## config.mk

```make
export PLATFORM = asap7
export DESIGN_NAME = banked_ioiq_gen
export DESIGN_NICKNAME = d
export VERILOG_FILES = /design/src/rtl/banked_ioiq_gen.sv
export SDC_FILE = /design/constraint.sdc
export NUM_CORES = 2
export LEC_CHECK = 0
export ABC_AREA = 1
export BUFFER_PORTS_ARGS = -buffer_cell BUFx4_ASAP7_75t_R
export CAP_MARGIN = 5
export CORE_ASPECT_RATIO = 0.9
export CORE_MARGIN = 0.5
export CORE_UTILIZATION = 40
export CORNER = WC
export CTS_CLUSTER_DIAMETER = 20
export DETAILED_ROUTE_END_ITERATION = 8
export HOLD_SLACK_MARGIN = 8.0
export PLACE_DENSITY_LB_ADDON = 0.1
export SLEW_MARGIN = 10
export SYNTH_ARGS = -nofsm -noshare
export SYNTH_HDL_FRONTEND = slang
export SYNTH_SLANG_ARGS = --single-unit
```

## constraint.sdc

```tcl
# times in ps, capacitances in fF
create_clock -name clk -period 2160 [get_ports clk]
set_input_delay 108 -clock clk [delete_from_list [all_inputs] [get_ports clk]]
set_output_delay 108 -clock clk [all_outputs]
set_load 2 [all_outputs]
```

## src/rtl/banked_ioiq_gen.sv

```systemverilog
// Banked in-order issue queue: each bank is a circular FIFO of renamed micro-ops
// with writeback wakeup, head-only issue and single-cycle age-based recall.
module banked_ioiq_gen #(
  parameter int unsigned NUM_BANKS = 2,
  parameter int unsigned DEPTH     = 8,
  parameter int unsigned AL_SIZE   = 32,
  parameter int unsigned PREG_W    = 6,
  parameter int unsigned NUM_WB    = 4,
  parameter int unsigned PAYLOAD_W = 32,
  localparam int unsigned AL_W     = $clog2(AL_SIZE),
  localparam int unsigned CNT_W    = $clog2(DEPTH) + 1
) (
  input  logic                           clk,
  input  logic                           reset,
  input  logic                           ext_stall,
  input  logic [NUM_BANKS-1:0]           enq_valid,
  input  logic [NUM_BANKS*AL_W-1:0]      enq_al_addr,
  input  logic [NUM_BANKS*PREG_W-1:0]    enq_src1,
  input  logic [NUM_BANKS*PREG_W-1:0]    enq_src2,
  input  logic [NUM_BANKS-1:0]           enq_src1_rdy,
  input  logic [NUM_BANKS-1:0]           enq_src2_rdy,
  input  logic [NUM_BANKS*PAYLOAD_W-1:0] enq_payload,
  input  logic                           if_recall,
  input  logic [AL_W-1:0]                new_front,
  input  logic [AL_W-1:0]                back,
  input  logic [NUM_WB-1:0]              wb_valid,
  input  logic [NUM_WB*PREG_W-1:0]       wb_tag,
  output logic [NUM_BANKS-1:0]           iss_valid,
  input  logic [NUM_BANKS-1:0]           iss_ready,
  output logic [NUM_BANKS*AL_W-1:0]      iss_al_addr,
  output logic [NUM_BANKS*PAYLOAD_W-1:0] iss_payload,
  output logic [NUM_BANKS*CNT_W-1:0]     occupancy,
  output logic                           int_stall
);

  localparam int unsigned PTR_W = $clog2(DEPTH);

  typedef struct packed {
    logic [AL_W-1:0]      al_addr;
    logic [PREG_W-1:0]    src1;
    logic                 r1;
    logic [PREG_W-1:0]    src2;
    logic                 r2;
    logic [PAYLOAD_W-1:0] payload;
  } entry_t;

  entry_t               mem_q   [NUM_BANKS][DEPTH];
  logic [PTR_W-1:0]     head_q  [NUM_BANKS];
  logic [PTR_W-1:0]     tail_q  [NUM_BANKS];
  logic [CNT_W-1:0]     cnt_q   [NUM_BANKS];
  logic [PTR_W-1:0]     head_d  [NUM_BANKS];
  logic [PTR_W-1:0]     tail_d  [NUM_BANKS];
  logic [CNT_W-1:0]     cnt_d   [NUM_BANKS];
  logic [CNT_W-1:0]     surv    [NUM_BANKS];
  logic [DEPTH-1:0]     wake1   [NUM_BANKS];
  logic [DEPTH-1:0]     wake2   [NUM_BANKS];
  entry_t               enq_e   [NUM_BANKS];
  entry_t               head_e  [NUM_BANKS];
  logic [NUM_BANKS-1:0] full;
  logic [NUM_BANKS-1:0] pop;
  logic [NUM_BANKS-1:0] enq_fire;
  logic [NUM_BANKS-1:0] head_killed;
  logic [AL_W-1:0]      age_nf;

  function automatic logic wb_hit(input logic [PREG_W-1:0]        tag,
                                  input logic [NUM_WB-1:0]        v,
                                  input logic [NUM_WB*PREG_W-1:0] t);
    logic hit;
    hit = 1'b0;
    for (int k = 0; k < NUM_WB; k++) begin
      if (v[k] && (t[k*PREG_W +: PREG_W] == tag)) hit = 1'b1;
    end
    return hit;
  endfunction

  // Age relative to the oldest live op; wraps naturally in AL_W bits.
  function automatic logic [AL_W-1:0] age_of(input logic [AL_W-1:0] a,
                                             input logic [AL_W-1:0] base);
    return a - base;
  endfunction

  // Incoming entries, with same-cycle writeback folded into the ready bits.
  always_comb begin
    for (int b = 0; b < NUM_BANKS; b++) begin
      enq_e[b].al_addr = enq_al_addr[b*AL_W +: AL_W];
      enq_e[b].src1    = enq_src1[b*PREG_W +: PREG_W];
      enq_e[b].src2    = enq_src2[b*PREG_W +: PREG_W];
      enq_e[b].payload = enq_payload[b*PAYLOAD_W +: PAYLOAD_W];
      enq_e[b].r1      = enq_src1_rdy[b] | wb_hit(enq_src1[b*PREG_W +: PREG_W], wb_valid, wb_tag);
      enq_e[b].r2      = enq_src2_rdy[b] | wb_hit(enq_src2[b*PREG_W +: PREG_W], wb_valid, wb_tag);
    end
  end

  // Wakeup match for every stored entry.
  always_comb begin
    for (int b = 0; b < NUM_BANKS; b++) begin
      wake1[b] = '0;
      wake2[b] = '0;
      for (int i = 0; i < DEPTH; i++) begin
        wake1[b][i] = wb_hit(mem_q[b][i].src1, wb_valid, wb_tag);
        wake2[b][i] = wb_hit(mem_q[b][i].src2, wb_valid, wb_tag);
      end
    end
  end

  // Recall survivors and head issue eligibility.
  always_comb begin
    age_nf = age_of(new_front, back);
    for (int b = 0; b < NUM_BANKS; b++) begin
      surv[b]        = '0;
      head_e[b]      = mem_q[b][head_q[b]];
      full[b]        = (cnt_q[b] == CNT_W'(DEPTH));
      head_killed[b] = if_recall && (cnt_q[b] != '0) &&
                       (age_of(head_e[b].al_addr, back) >= age_nf);
      iss_valid[b]   = (cnt_q[b] != '0) && head_e[b].r1 && head_e[b].r2 && !head_killed[b];
      for (int i = 0; i < DEPTH; i++) begin
        if ((CNT_W'(i) < cnt_q[b]) &&
            (age_of(mem_q[b][PTR_W'(head_q[b] + PTR_W'(i))].al_addr, back) < age_nf)) begin
          surv[b] = surv[b] + CNT_W'(1);
        end
      end
    end
  end

  // Pointer and count next state; recall overrides enqueue.
  always_comb begin
    for (int b = 0; b < NUM_BANKS; b++) begin
      pop[b]      = iss_valid[b] & iss_ready[b];
      enq_fire[b] = enq_valid[b] && !full[b] && !ext_stall && !if_recall;
      head_d[b]   = head_q[b] + PTR_W'(pop[b]);
      tail_d[b]   = tail_q[b];
      cnt_d[b]    = cnt_q[b];
      if (if_recall) begin
        tail_d[b] = head_q[b] + PTR_W'(surv[b]);
        cnt_d[b]  = surv[b] - CNT_W'(pop[b]);
      end else begin
        tail_d[b] = tail_q[b] + PTR_W'(enq_fire[b]);
        cnt_d[b]  = cnt_q[b] + CNT_W'(enq_fire[b]) - CNT_W'(pop[b]);
      end
    end
  end

  always_ff @(posedge clk or negedge reset) begin
    if (!reset) begin
      for (int b = 0; b < NUM_BANKS; b++) begin
        head_q[b] <= '0;
        tail_q[b] <= '0;
        cnt_q[b]  <= '0;
      end
    end else begin
      for (int b = 0; b < NUM_BANKS; b++) begin
        head_q[b] <= head_d[b];
        tail_q[b] <= tail_d[b];
        cnt_q[b]  <= cnt_d[b];
      end
    end
  end

  // Entry storage: write at tail, otherwise accumulate ready bits.
  always_ff @(posedge clk) begin
    for (int b = 0; b < NUM_BANKS; b++) begin
      for (int i = 0; i < DEPTH; i++) begin
        if (enq_fire[b] && (tail_q[b] == PTR_W'(i))) begin
          mem_q[b][i] <= enq_e[b];
        end else begin
          if (wake1[b][i]) mem_q[b][i].r1 <= 1'b1;
          if (wake2[b][i]) mem_q[b][i].r2 <= 1'b1;
        end
      end
    end
  end

  always_comb begin
    iss_al_addr = '0;
    iss_payload = '0;
    occupancy   = '0;
    for (int b = 0; b < NUM_BANKS; b++) begin
      iss_al_addr[b*AL_W +: AL_W]           = head_e[b].al_addr;
      iss_payload[b*PAYLOAD_W +: PAYLOAD_W] = head_e[b].payload;
      occupancy[b*CNT_W +: CNT_W]           = cnt_q[b];
    end
  end

  assign int_stall = ext_stall | (|(enq_valid & full));

endmodule
```

## asap7_excerpts/config.mk

```make
# Some lines of asap7/config.mk
# The design's config.mk overrides what is set with ?=.
export DONT_USE_CELLS          = *x1p*_ASAP7* *xp*_ASAP7*
export DONT_USE_CELLS          += SDF* ICG*
export MIN_ROUTING_LAYER       ?= M2
export MIN_CLK_ROUTING_LAYER   ?= M4
export MAX_ROUTING_LAYER       ?= M7
```

## asap7_excerpts/tech.lef

```lef
# Some lines of asap7/lef/asap7_tech_1x_201209.lef
LAYER M1
  TYPE ROUTING ;
  DIRECTION VERTICAL ;
  PITCH 0.036 ;
  WIDTH 0.018 ;
END M1
LAYER M2
  TYPE ROUTING ;
  DIRECTION HORIZONTAL ;
  WIDTH 0.018 ;
  PITCH 0.045 0.036 ;
END M2
LAYER M3
  TYPE ROUTING ;
  DIRECTION VERTICAL ;
  PITCH 0.036 ;
  WIDTH 0.018 ;
END M3
LAYER M4
  TYPE ROUTING ;
  DIRECTION HORIZONTAL ;
  PITCH 0.048 ;
  WIDTH 0.024 ;
END M4
LAYER M5
  TYPE ROUTING ;
  DIRECTION VERTICAL ;
  PITCH 0.048 ;
  WIDTH 0.024 ;
END M5
LAYER M6
  TYPE ROUTING ;
  DIRECTION HORIZONTAL ;
  PITCH 0.064 ;
  WIDTH 0.032 ;
END M6
LAYER M7
  TYPE ROUTING ;
  DIRECTION VERTICAL ;
  PITCH 0.064 ;
  WIDTH 0.032 ;
  TYPE ROUTING ;
  DIRECTION VERTICAL ;
END M7
# Some lines of asap7/lef/asap7sc7p5t_28_R_1x_220121a.lef
SITE asap7sc7p5t
  CLASS CORE ;
  SIZE 0.054 BY 0.270 ;
END asap7sc7p5t
```

## asap7_excerpts/setRC.tcl

```tcl
# Some lines of asap7/setRC.tcl
# kohm/um and fF/um, for estimates until the routed wires are extracted.
set_layer_rc -layer M2 -resistance 4.62311E-02 -capacitance 1.84542E-01
set_layer_rc -layer M3 -resistance 3.63251E-02 -capacitance 1.53955E-01
set_layer_rc -layer M4 -resistance 2.03083E-02 -capacitance 1.89434E-01
set_layer_rc -layer M5 -resistance 1.93005E-02 -capacitance 1.71593E-01
set_layer_rc -layer M6 -resistance 1.18619E-02 -capacitance 1.76146E-01
set_layer_rc -layer M7 -resistance 1.25311E-02 -capacitance 1.47030E-01
set_wire_rc -signal -resistance 3.23151E-02 -capacitance 1.73323E-01
set_wire_rc -clock -resistance 5.13971E-02 -capacitance 1.44549E-01
```

## asap7_excerpts/cells.lib

```liberty
/* An excerpt, not the whole library; the values are those that the flow read. Cells: for some kinds
   of gate, the type with the most total area after synthesis. Some cells of the worst setup path
   after layout are included. Delay tables are given for some arcs of that path. All files have the
   units and conditions of the first. Everything else is left out. */
/* asap7/lib/NLDM/asap7sc7p5t_AO_RVT_SS_nldm_211120.lib.gz */
library (asap7sc7p5t_AO_RVT_SS_nldm_211120) {
  delay_model : table_lookup;
  capacitive_load_unit (1,ff);
  leakage_power_unit : "1pW";
  time_unit : "1ps";
  voltage_unit : "1V";
  input_threshold_pct_fall : 50;
  input_threshold_pct_rise : 50;
  nom_temperature : 100;
  nom_voltage : 0.63;
  output_threshold_pct_fall : 50;
  output_threshold_pct_rise : 50;
  slew_lower_threshold_pct_fall : 10;
  slew_lower_threshold_pct_rise : 10;
  slew_upper_threshold_pct_fall : 90;
  slew_upper_threshold_pct_rise : 90;
  operating_conditions (PVT_0P63V_100C) {
    process : 1;
    temperature : 100;
    voltage : 0.63;
  }
  lu_table_template (delay_template_7x7_x1) {
    variable_1 : input_net_transition;
    variable_2 : total_output_net_capacitance;
  }
  cell (AO21x1_ASAP7_75t_R) {
    area : 0.08748;
    leakage_power () {
      value : 1595.57;
    }
    pin (Y) {
      direction : output;
      function : "(A1 * A2) + (B)";
      max_capacitance : 46.08;
      timing () {
        related_pin : "A2";
        timing_sense : positive_unate;
        timing_type : combinational;
        cell_fall (delay_template_7x7_x1) {
          index_1 ("5, 10, 20, 40, 80, 160, 320");
          index_2 ("0.72, 1.44, 2.88, 5.76, 11.52, 23.04, 46.08");
          values ( \
            "28.6796, 33.2512, 41.1163, 55.5401, 83.5719, 139.281, 250.574", \
            "29.8134, 34.3991, 42.2846, 56.7174, 84.7505, 140.468, 251.76", \
            "32.7014, 37.2763, 45.1823, 59.6192, 87.6683, 143.397, 254.684", \
            "38.4522, 42.9665, 50.8931, 65.2625, 93.3159, 149.058, 260.358", \
            "46.2973, 51.1757, 59.4184, 74.1947, 102.324, 158.032, 269.329", \
            "57.0604, 62.2124, 70.5925, 85.4702, 114.114, 170.025, 281.293", \
            "71.4606, 76.9944, 85.8811, 101.054, 129.435, 185.429, 296.743" \
          );
        }
      }
    }
    pin (A1) {
      direction : input;
      capacitance : 0.514506;
    }
    pin (A2) {
      direction : input;
      capacitance : 0.528252;
    }
    pin (B) {
      direction : input;
      capacitance : 0.529141;
    }
  }
}
/* asap7/lib/NLDM/asap7sc7p5t_INVBUF_RVT_SS_nldm_220122.lib.gz */
library (asap7sc7p5t_INVBUF_RVT_SS_nldm_211120) {
  lu_table_template (delay_template_7x7_x1) {
    variable_1 : input_net_transition;
    variable_2 : total_output_net_capacitance;
  }
  cell (INVx1_ASAP7_75t_R) {
    area : 0.04374;
    pin (Y) {
      direction : output;
      function : "!A";
      max_capacitance : 46.08;
      timing () {
        related_pin : "A";
        timing_sense : negative_unate;
        timing_type : combinational;
        cell_fall (delay_template_7x7_x1) {
          index_1 ("5, 10, 20, 40, 80, 160, 320");
          index_2 ("0.72, 1.44, 2.88, 5.76, 11.52, 23.04, 46.08");
          values ( \
            "8.10077, 11.6397, 18.61, 32.5206, 60.4052, 116.053, 227.272", \
            "10.0385, 13.475, 20.5114, 34.4091, 62.2385, 117.783, 229.035", \
            "13.3213, 17.2632, 24.2587, 38.2193, 66.037, 121.527, 232.688", \
            "17.9629, 23.5335, 31.9242, 45.8725, 73.6283, 129.002, 240.03", \
            "24.2246, 32.2549, 44.0278, 61.344, 89.3587, 144.255, 254.776", \
            "32.7812, 43.8698, 60.0924, 84.6722, 119.795, 176.055, 286.655", \
            "43.8774, 59.4999, 82.2933, 116.631, 166.354, 236.966, 349.355" \
          );
        }
      }
    }
    pin (A) {
      direction : input;
      capacitance : 0.578766;
    }
  }
}
/* asap7/lib/NLDM/asap7sc7p5t_SEQ_RVT_SS_nldm_220123.lib */
library (asap7sc7p5t_SEQ_RVT_SS_nldm_220123) {
  cell (DFFHQNx1_ASAP7_75t_R) {
    area : 0.2916;
    leakage_power () {
      value : 3148.24;
    }
    pin (QN) {
      direction : output;
      function : "IQN";
      max_capacitance : 46.08;
    }
    pin (CLK) {
      direction : input;
      capacitance : 0.446638;
    }
    pin (D) {
      direction : input;
      capacitance : 0.524726;
    }
    ff (IQN,IQNN) {
      clocked_on : "CLK";
      next_state : "!D";
    }
  }
}
/* asap7/lib/NLDM/asap7sc7p5t_SIMPLE_RVT_SS_nldm_211120.lib.gz */
library (asap7sc7p5t_SIMPLE_RVT_SS_nldm_211120) {
  lu_table_template (delay_template_7x7_x1) {
    variable_1 : input_net_transition;
    variable_2 : total_output_net_capacitance;
  }
  cell (AND4x1_ASAP7_75t_R) {
    area : 0.10206;
    pin (Y) {
      direction : output;
      function : "(A * B * C * D)";
      max_capacitance : 46.08;
      timing () {
        related_pin : "C";
        timing_sense : positive_unate;
        timing_type : combinational;
        cell_rise (delay_template_7x7_x1) {
          index_1 ("5, 10, 20, 40, 80, 160, 320");
          index_2 ("0.72, 1.44, 2.88, 5.76, 11.52, 23.04, 46.08");
          values ( \
            "42.6925, 49.1964, 60.2025, 79.7712, 117.068, 190.849, 338.085", \
            "43.8731, 50.4085, 61.403, 80.9783, 118.27, 192.053, 339.292", \
            "45.9436, 52.4657, 63.4462, 83.0144, 120.322, 194.108, 341.348", \
            "49.8562, 56.3401, 67.2773, 86.8373, 124.142, 197.926, 345.17", \
            "56.5809, 63.245, 74.4758, 94.2059, 131.554, 205.337, 352.605", \
            "67.1989, 74.1178, 85.4863, 105.533, 143.366, 217.299, 364.518", \
            "83.2477, 90.7272, 102.639, 123.149, 161.103, 235.43, 382.97" \
          );
        }
      }
    }
    pin (A) {
      direction : input;
      capacitance : 0.553061;
    }
    pin (B) {
      direction : input;
      capacitance : 0.510941;
    }
    pin (C) {
      direction : input;
      capacitance : 0.507309;
    }
    pin (D) {
      direction : input;
      capacitance : 0.526481;
    }
  }
  cell (NOR2x1_ASAP7_75t_R) {
    area : 0.08748;
    leakage_power () {
      value : 1352.53;
    }
    pin (Y) {
      direction : output;
      function : "(!A * !B)";
      max_capacitance : 46.08;
    }
    pin (A) {
      direction : input;
      capacitance : 0.940205;
    }
    pin (B) {
      direction : input;
      capacitance : 0.955654;
    }
  }
  cell (XNOR2x2_ASAP7_75t_R) {
    area : 0.16038;
    leakage_power () {
      value : 3279.96;
    }
    pin (Y) {
      direction : output;
      function : "(A * B) + (!A * !B)";
      max_capacitance : 92.16;
    }
    pin (A) {
      direction : input;
      capacitance : 0.902191;
    }
    pin (B) {
      direction : input;
      capacitance : 0.858791;
    }
  }
}
```

# Word-level counts from Yosys, hierarchy flattened
# Memory sizes are Yosys's and may differ from the RTL's.
# Index checks and enable logic that the tools add are counted.
dict set report op_classes {
  eq_ne 160
  mux 372
  n_bitwise 56
  reduce_logical 203
  order_cmp 50
  add_sub_neg 57
}
# op count
set ops {}
lappend ops {{51-bit binary-select mux with 3-bit select} 16}
lappend ops {{51-bit two-way mux} 32}
lappend ops {{6-bit == test} 144}
lappend ops {{1-bit two-way mux} 306}
lappend ops {{1-bit logical AND} 192}
lappend ops {{5-bit subtractor} 17}
lappend ops {{5-bit less-than comparator} 16}
lappend ops {{4-bit >= comparator, second input constant} 16}
lappend ops {{4-bit two-way mux} 16}
lappend ops {{3-bit NOT with 4-bit output} 16}
lappend ops {{4-bit by 1-bit adder with 4-bit output, second input constant} 14}
lappend ops {{1-bit bitwise OR} 37}
lappend ops {{3-bit by 4-bit less-than comparator with 1-bit output, first input constant} 8}
lappend ops {{3-bit adder, second input constant} 8}
lappend ops {{3-bit == test, second input constant} 8}
lappend ops {{1-bit by 4-bit less-than comparator with 1-bit output, first input constant} 4}
lappend ops {{2-bit by 4-bit less-than comparator with 1-bit output, first input constant} 4}
lappend ops {{4-bit by 1-bit subtractor with 4-bit output} 4}
lappend ops {{3-bit by 1-bit adder with 3-bit output} 4}
lappend ops {{3-bit by 2-bit adder with 3-bit output, second input constant} 4}
lappend ops {{3-bit by 2-bit == test with 1-bit output, second input constant} 4}
lappend ops {{5-bit >= comparator} 2}
lappend ops {{4-bit by 1-bit adder with 4-bit output} 2}
lappend ops {{4-bit == test, second input constant} 2}
lappend ops {{other kinds (10)} 22}
dict set report totals {
  ram_bits 816
  in_bits 148
  out_inout_bits 85
  n_memories 1
  regBits 20
}
# memory depth word_bits rd rd_ports_with_merged_regs write_ports line_no
set mem_list {}
lappend mem_list {mem_q 2 408 2 0 2 47} ;# entry_t mem_q [NUM_BANKS][DEPTH];

# Logic depth before layout (Yosys ltp)
dict set report depth {
  word_depth 24
  mapped_depth 38
  mapped_depth_nobuf 33
}

# Least setup slack after synthesis
# Ideal clock, no wire load.
dict set report synth_path {
  kind {register -> register}
  startpoint {register head_q[3] in the netlist's numbering}
  endpoint {register tail_q[5] in the netlist's numbering}
  synth_period_minus_slack_ps 1631.6
  arrival_time_ps 1595.2
  setup_ps 36.3
  required_time_ps 2123.7
  slack_ps 528.4
  n_path_buf 5
  stages_incl_launch_ff 37
  path_cell_list {DFFASRHQNx1 > BUFx2 > BUFx2 > BUFx2 > BUFx2 > BUFx2 > AND2x2 > AO21x1 > AND2x2 > AO21x1 > AND2x2 > AOI21x1 > FAx1 > FAx1 > AO22x1 > NOR2x1 > NOR2x1 > INVx1 > AOI21x1 > AOI21x1 > OAI21x1 > NAND2x1 > AND2x2 > AO22x1 > FAx1 > INVx1 > NOR3x1 > FAx1 > INVx1 > AND4x1 > INVx1 > NAND2x1 > FAx1 > XNOR2x2 > AO21x1 > NAND2x1 > OAI21x1}
}
# element line_no
set synth_rtl {}
lappend synth_rtl {{from (decl)} 48} ;# logic [PTR_W-1:0] head_q [NUM_BANKS];
lappend synth_rtl {{from (signal, indexed assignment)} 152} ;# head_q[b] <= head_d[b];
lappend synth_rtl {{to (signal, indexed assignment)} 153} ;# tail_q[b] <= tail_d[b];
lappend synth_rtl {{to (decl)} 49} ;# logic [PTR_W-1:0] tail_q [NUM_BANKS];

# Cells and area after synthesis, for the excerpt's cell types
# cell count area_um2
set synth_cell_usage {}
lappend synth_cell_usage {DFFHQNx1 816 237.946}
lappend synth_cell_usage {AO21x1 1225 107.163}
lappend synth_cell_usage {NOR2x1 811 70.946}
lappend synth_cell_usage {XNOR2x2 356 57.095}
lappend synth_cell_usage {INVx1 600 26.244}
lappend synth_cell_usage {AND4x1 11 1.123}
lappend synth_cell_usage {{types not in the excerpt (38)} 2901 312.901}
lappend synth_cell_usage {{all cells} 6720 813.418}

# Cell delays on the worst setup path of the routed design
# Loads are pin plus wire capacitance. Wire resistance can move a delay away from a plain table lookup.
dict set report layout_launch {
  kind {register -> register}
  launch_clock_arrival_ps 133.3
}
# cell arc edge_in_out wire_delay_in_ps input_slew_ps load_fF arc_delay_ps out_arrival_ps
set layout_path_arcs {}
lappend layout_path_arcs {DFFASRHQNx1 {CLK -> QN} {rise -> rise} 0.0 23.3 13.43 176.2 309.4}
lappend layout_path_arcs {INVx3 {A -> Y} {rise -> fall} 1.2 213.9 40.01 139.8 450.4}
lappend layout_path_arcs {NAND2x1 {A -> Y} {fall -> rise} 6.2 192.2 1.87 69.6 526.2}
lappend layout_path_arcs {NAND2x1 {B -> Y} {rise -> fall} 0.1 77.8 13.97 91.0 617.4}
lappend layout_path_arcs {INVx1 {A -> Y} {fall -> rise} 1.1 146.3 15.76 158.8 777.2}
lappend layout_path_arcs {NOR2x1 {A -> Y} {rise -> fall} 2.1 250.6 0.60 54.1 833.4}
lappend layout_path_arcs {AO21x1 {B -> Y} {fall -> fall} 0.0 54.9 1.84 49.0 882.5}
lappend layout_path_arcs {AO21x1 {A2 -> Y} {fall -> fall} 0.2 30.9 2.99 48.7 931.4}
lappend layout_path_arcs {NAND2x1 {B -> Y} {fall -> rise} 0.2 39.3 1.98 32.8 964.4}
lappend layout_path_arcs {FAx1 {B -> CON} {rise -> fall} 0.2 45.1 2.70 53.5 1018.1}
lappend layout_path_arcs {FAx1 {B -> SN} {fall -> rise} 0.3 98.7 1.66 105.1 1123.5}
lappend layout_path_arcs {INVx1 {A -> Y} {rise -> fall} 0.1 102.3 0.54 24.3 1147.9}
lappend layout_path_arcs {{[11 not listed]} - - - - - - -}
lappend layout_path_arcs {NOR3x1 {B -> Y} {rise -> fall} 0.2 72.9 2.62 47.6 1699.9}
lappend layout_path_arcs {FAx1 {CI -> CON} {fall -> rise} 0.4 48.7 1.98 57.3 1757.6}
lappend layout_path_arcs {FAx1 {CON -> SN} {rise -> fall} 0.0 91.5 1.25 40.1 1797.7}
lappend layout_path_arcs {INVx1 {A -> Y} {fall -> rise} 0.1 67.0 0.66 23.9 1821.6}
lappend layout_path_arcs {AND4x1 {C -> Y} {rise -> rise} 0.1 28.1 2.43 61.5 1883.2}
lappend layout_path_arcs {INVx1 {A -> Y} {rise -> fall} 0.2 48.4 3.21 36.1 1919.5}
lappend layout_path_arcs {NAND2x1 {A -> Y} {fall -> rise} 0.2 42.5 2.90 43.0 1962.7}
lappend layout_path_arcs {FAx1 {B -> CON} {rise -> fall} 0.2 55.5 0.81 39.0 2001.9}
lappend layout_path_arcs {XNOR2x2 {B -> Y} {fall -> rise} 0.0 64.4 1.20 56.3 2058.2}
lappend layout_path_arcs {AO21x1 {B -> Y} {rise -> rise} 0.1 20.3 0.97 26.8 2085.1}
lappend layout_path_arcs {NAND2x1 {B -> Y} {rise -> fall} 0.1 21.6 0.93 15.1 2100.2}
lappend layout_path_arcs {OAI21x1 {A2 -> Y} {fall -> rise} 0.1 23.4 0.59 18.8 2119.0}
dict set report layout_path_end {
  arrival_time_ps 2119.0
  required_time_ps 2252.0
  slack_ps 132.9
}

==> summary.md <==
| Metric | Value |
|---|---|
| Avg Synthesized Cell Area | `approximately 0.12 sq um` |
| CTS-repair resized insts | `0` |
| Hold Path Origin | `enq_payload[18]` |
| Final Wtd Congestion | `0.585` |
| Worst setup margin | `133 ps` |
| Setup Skew | `15.6 ps` |
| Clock transition at path regs | `23 ps` |
| Nets | `6,750` |
| Worst setup path category | `flip-flop to flip-flop` |
| Via-per-instance ratio | `8.82` |
| Reg2reg end | `tail_q[5]$_DFF_PN0_` |
| Later-pin clock latency in the skew report | `135 ps` |
| Footprint of the multi-input gates | `497 sq um` |
| Max-Slew Margin vs Limit | `0.137` |
| FF+latch area | `about 250 sq um` |
| Period utilization | `0.938` |
| Leading register cell type out of synthesis | `DFFHQNx1` |
| Sequential area share after synthesis | `0.302` |
| Synth unique cells | `44` |
| Hold Path Class | `primary input to flip-flop` |
| Min Tclk post-route | `2027 ps` |
| Slew @ Worst Pin | `approximately 280 ps` |
| Proportion of layout cells with a drive suffix above 1 | `0.215` |
| Worst R2R Path Depth | `33` |
| Critical path launch point type | `flip-flop` |
| F_max | `approximately 490 MHz` |
| Synth Warn # | `1` |
| Overall routing resource usage | `0.130` |
| Final setup fails | `0` |
| Setup TNS | `0 ps` |
| Die X-Extent | `around 49 um` |
| Wire length on M2 | `around 10 mm` |
| Max Cap Violations | `0` |
| Synth top area share | `0.293` |
| Peak VDD IR | `1.96 mV` |
| Status | `completed` |
| Input/output buffers | `roughly 230` |
| Hold EP | `mem_q[0][375]$_DFFE_PP_` |
| Clock Tree Root | `BUFx16f` |
| Vias in the first global route | `52,500` |
| Ant. Diodes | `0` |
| Core ar. | `2020 sq um` |
| PD cells | `~3800 nW/um^2` |
| DR DRC count | `0` |
| Initial Util | `0.402` |
| HPWL Detailed | `between 10 and 15 mm` |
| Slowest-stage cell, CP | `DFFASRHQNx1` |
| Area post-placement | `815 sq um` |
| M3 wire len | `10.7 mm` |
| Hold path depth | `2` |
| # IOs | `~230` |
| Area grow syn2layout | `3.68%` |
| Pin count of the biggest net entering global routing | `82` |
| Power, Total | `approximately 3200 uW` |
| M4 Routed Length | `between 2 and 2.5 mm` |
| Crit end category | `flip-flop` |
| Gate Count Post-Synth | `approximately 6,700` |
| Dominant cells by area after synthesis | `DFFHQNx1 (29%), AO21x1 (13%), NOR2x1 (8.7%), XNOR2x2 (7.0%), BUFx2 (5.1%)` |
| FFs w/ async S/R, synth | `0.0239` |
| GRT overflow | `0` |
| Die height | `43.8 um` |
| Worst slack, placed | `156 ps` |
| H-tree levels | `2` |
| P_leak | `8.87 uW` |
| Global-route wire length before repair | `33.7 mm` |
| Drt total wl | `23.9 mm` |
| TritonCTS sink count | `between 800 and 900` |
| Design Area, Final | `~840 sq um` |
| Synthesized cell area | `813 sq um` |
| Yosys reg bits | `836` |
| Max FO, Critical Path | `51` |
| Worst setup path startpoint | `head_q[3]$_DFF_PN0_` |
| CP peak stage delay | `176 ps` |
| WL/cell | `3.42 um` |
| R2R setup slack | `between 100 and 150 ps` |
| Data required, critical path | `2252 ps` |
| Worst r2r src | `head_q[3]$_DFF_PN0_` |
| Via count | `61,600` |
| Iteration-0 DRC Markers | `between 1,000 and 1,500` |
| RSZ-0062 raised after global routing | `false` |
| Antenna-violating nets left | `0` |
| Clk buf depth | `3` |
| FILL cells | `10,100` |
| # rows | `158` |
| CTS tree | `built` |
| Total CTS buffers | `51` |
| Crit path DAT | `2119 ps` |
| Pre-antenna DRT Iters | `5` |
| Synth area leader | `DFFHQNx1` |
| Final hold violation count | `0` |
| Max Slew Vio Count | `0` |
| DIE AREA | `about 2100 sq um` |
how the worst max path moves through the flow:
| stage | slack, ps | end |
|---|---|---|
| CTS | 139 | tail_q[5]$_DFF_PN0_ |
| global route | 14 | tail_q[5]$_DFF_PN0_ |
| finish | 133 | tail_q[5]$_DFF_PN0_ |
| global placement | 165 | tail_q[5]$_DFF_PN0_ |
| detailed placement | 156 | tail_q[5]$_DFF_PN0_ |
| floorplan | 528 | tail_q[5]$_DFF_PN0_ |
metal layers:
layer	global-route usage	vias to the layer above	share of wire
M1	-	22400	-
M2	0.334	34900	0.43
M3	0.247	3833	0.45
M4	0.0337	450	0.10
M5	0.0194	8	0.024
M6	0	0	0.00017
M7	0	-	0
per-stage QoR:
step                      hold WS, ps  std cells   util
after floorplan                  79.8       6739      -
after global placement           96.4       6890  0.403
after detailed placement         96.3       6890  0.403
after CTS                        8.27       6986  0.416
after global routing             15.4       6986  0.416
final                            27.8       6986  0.416
layout make-up:
cell class | instances | area share
clock buffers | 77 | 0.0303
clock inverters | 16 | 0.00287
inverters | 608 | 0.0321
multi-input cells | 4688 | 0.589
flip-flops and latches | 836 | 0.291
well taps | 396 | 0.0137
tie cells | 20 | 0.00104
repair buffers | 345 | 0.0394
placed cells by master, fill, tap and decap left out, types with 98 or more instances in the layout:
cell,netlist,final
AO22x1,167,167
AND3x1,207,207
OR5x1,98,98
BUFx4,0,232
XOR2x2,125,125
OR4x1,109,109
DFFHQNx1,816,816
AND2x2,157,157
NOR2x1,811,811
XNOR2x2,356,356
AOI21x1,210,210
OA211x2,242,242
OAI21x1,144,144
NAND2x1,388,388
AO21x1,1225,1225
INVx1,600,584
cells by family after synthesis:
kind of cell | after synthesis | synth area share
flip-flops | 836 | 0.302
buffers and inverters | 1195 | 0.0869
XOR/XNOR | 483 | 0.0953
other | 1 | 0.0000538
AO/OA/AOI/OAI | 2214 | 0.283
adder cells (fa/ha/maj) | 61 | 0.0145
AND/OR/NAND/NOR | 1930 | 0.219
flip-flops by register name (all words and copies together) (netlist names):
name / count
head_q: 6
mem_q: 816
occupancy: 8
tail_q: 6
synthesized netlist by cell type, types with 12 or more instances:
master and count:
AND3x1 207, FAx1 52, OAI22x1 61, OAI21x1 144, OA21x2 44, XOR2x2 125
OR3x1 58, AO21x1 1225, OR5x1 98, BUFx2 564, DFFHQNx1 816, AND2x2 157
AOI21x1 210, NAND3x1 27, NOR2x1 811, AO22x1 167, DFFASRHQNx1 20, AND5x1 31
OA211x2 242, NAND2x1 388, AO221x1 93, NOR3x1 12, OR4x1 109, INVx1 600
XNOR2x2 356, AOI22x1 16
power by group:
part | total (uW) | switching [uW] | leakage [uW] | internal (uW)
Combinational | 1940 | 977 | 5.69 | 957
Sequential | 900 | 195 | 2.59 | 702
Clock | 349 | 138 | 0.592 | 210
critical path: cells and delay by family, from the launching register on:
kind	cells	cell delay, ps
xor+xnor	1	56
flops	1	176
compound gates	9	306
simple gates	11	516
buf+inv	7	485
fa+ha+maj	5	431
timing repair:
item	in CTS	in global routing
endpoints found under the setup margin	0	0
setup buffers	0	0
endpoints found under the hold margin	23	0
hold buffers	3	0
No activity file was read; power rests on OpenSTA's default activity.
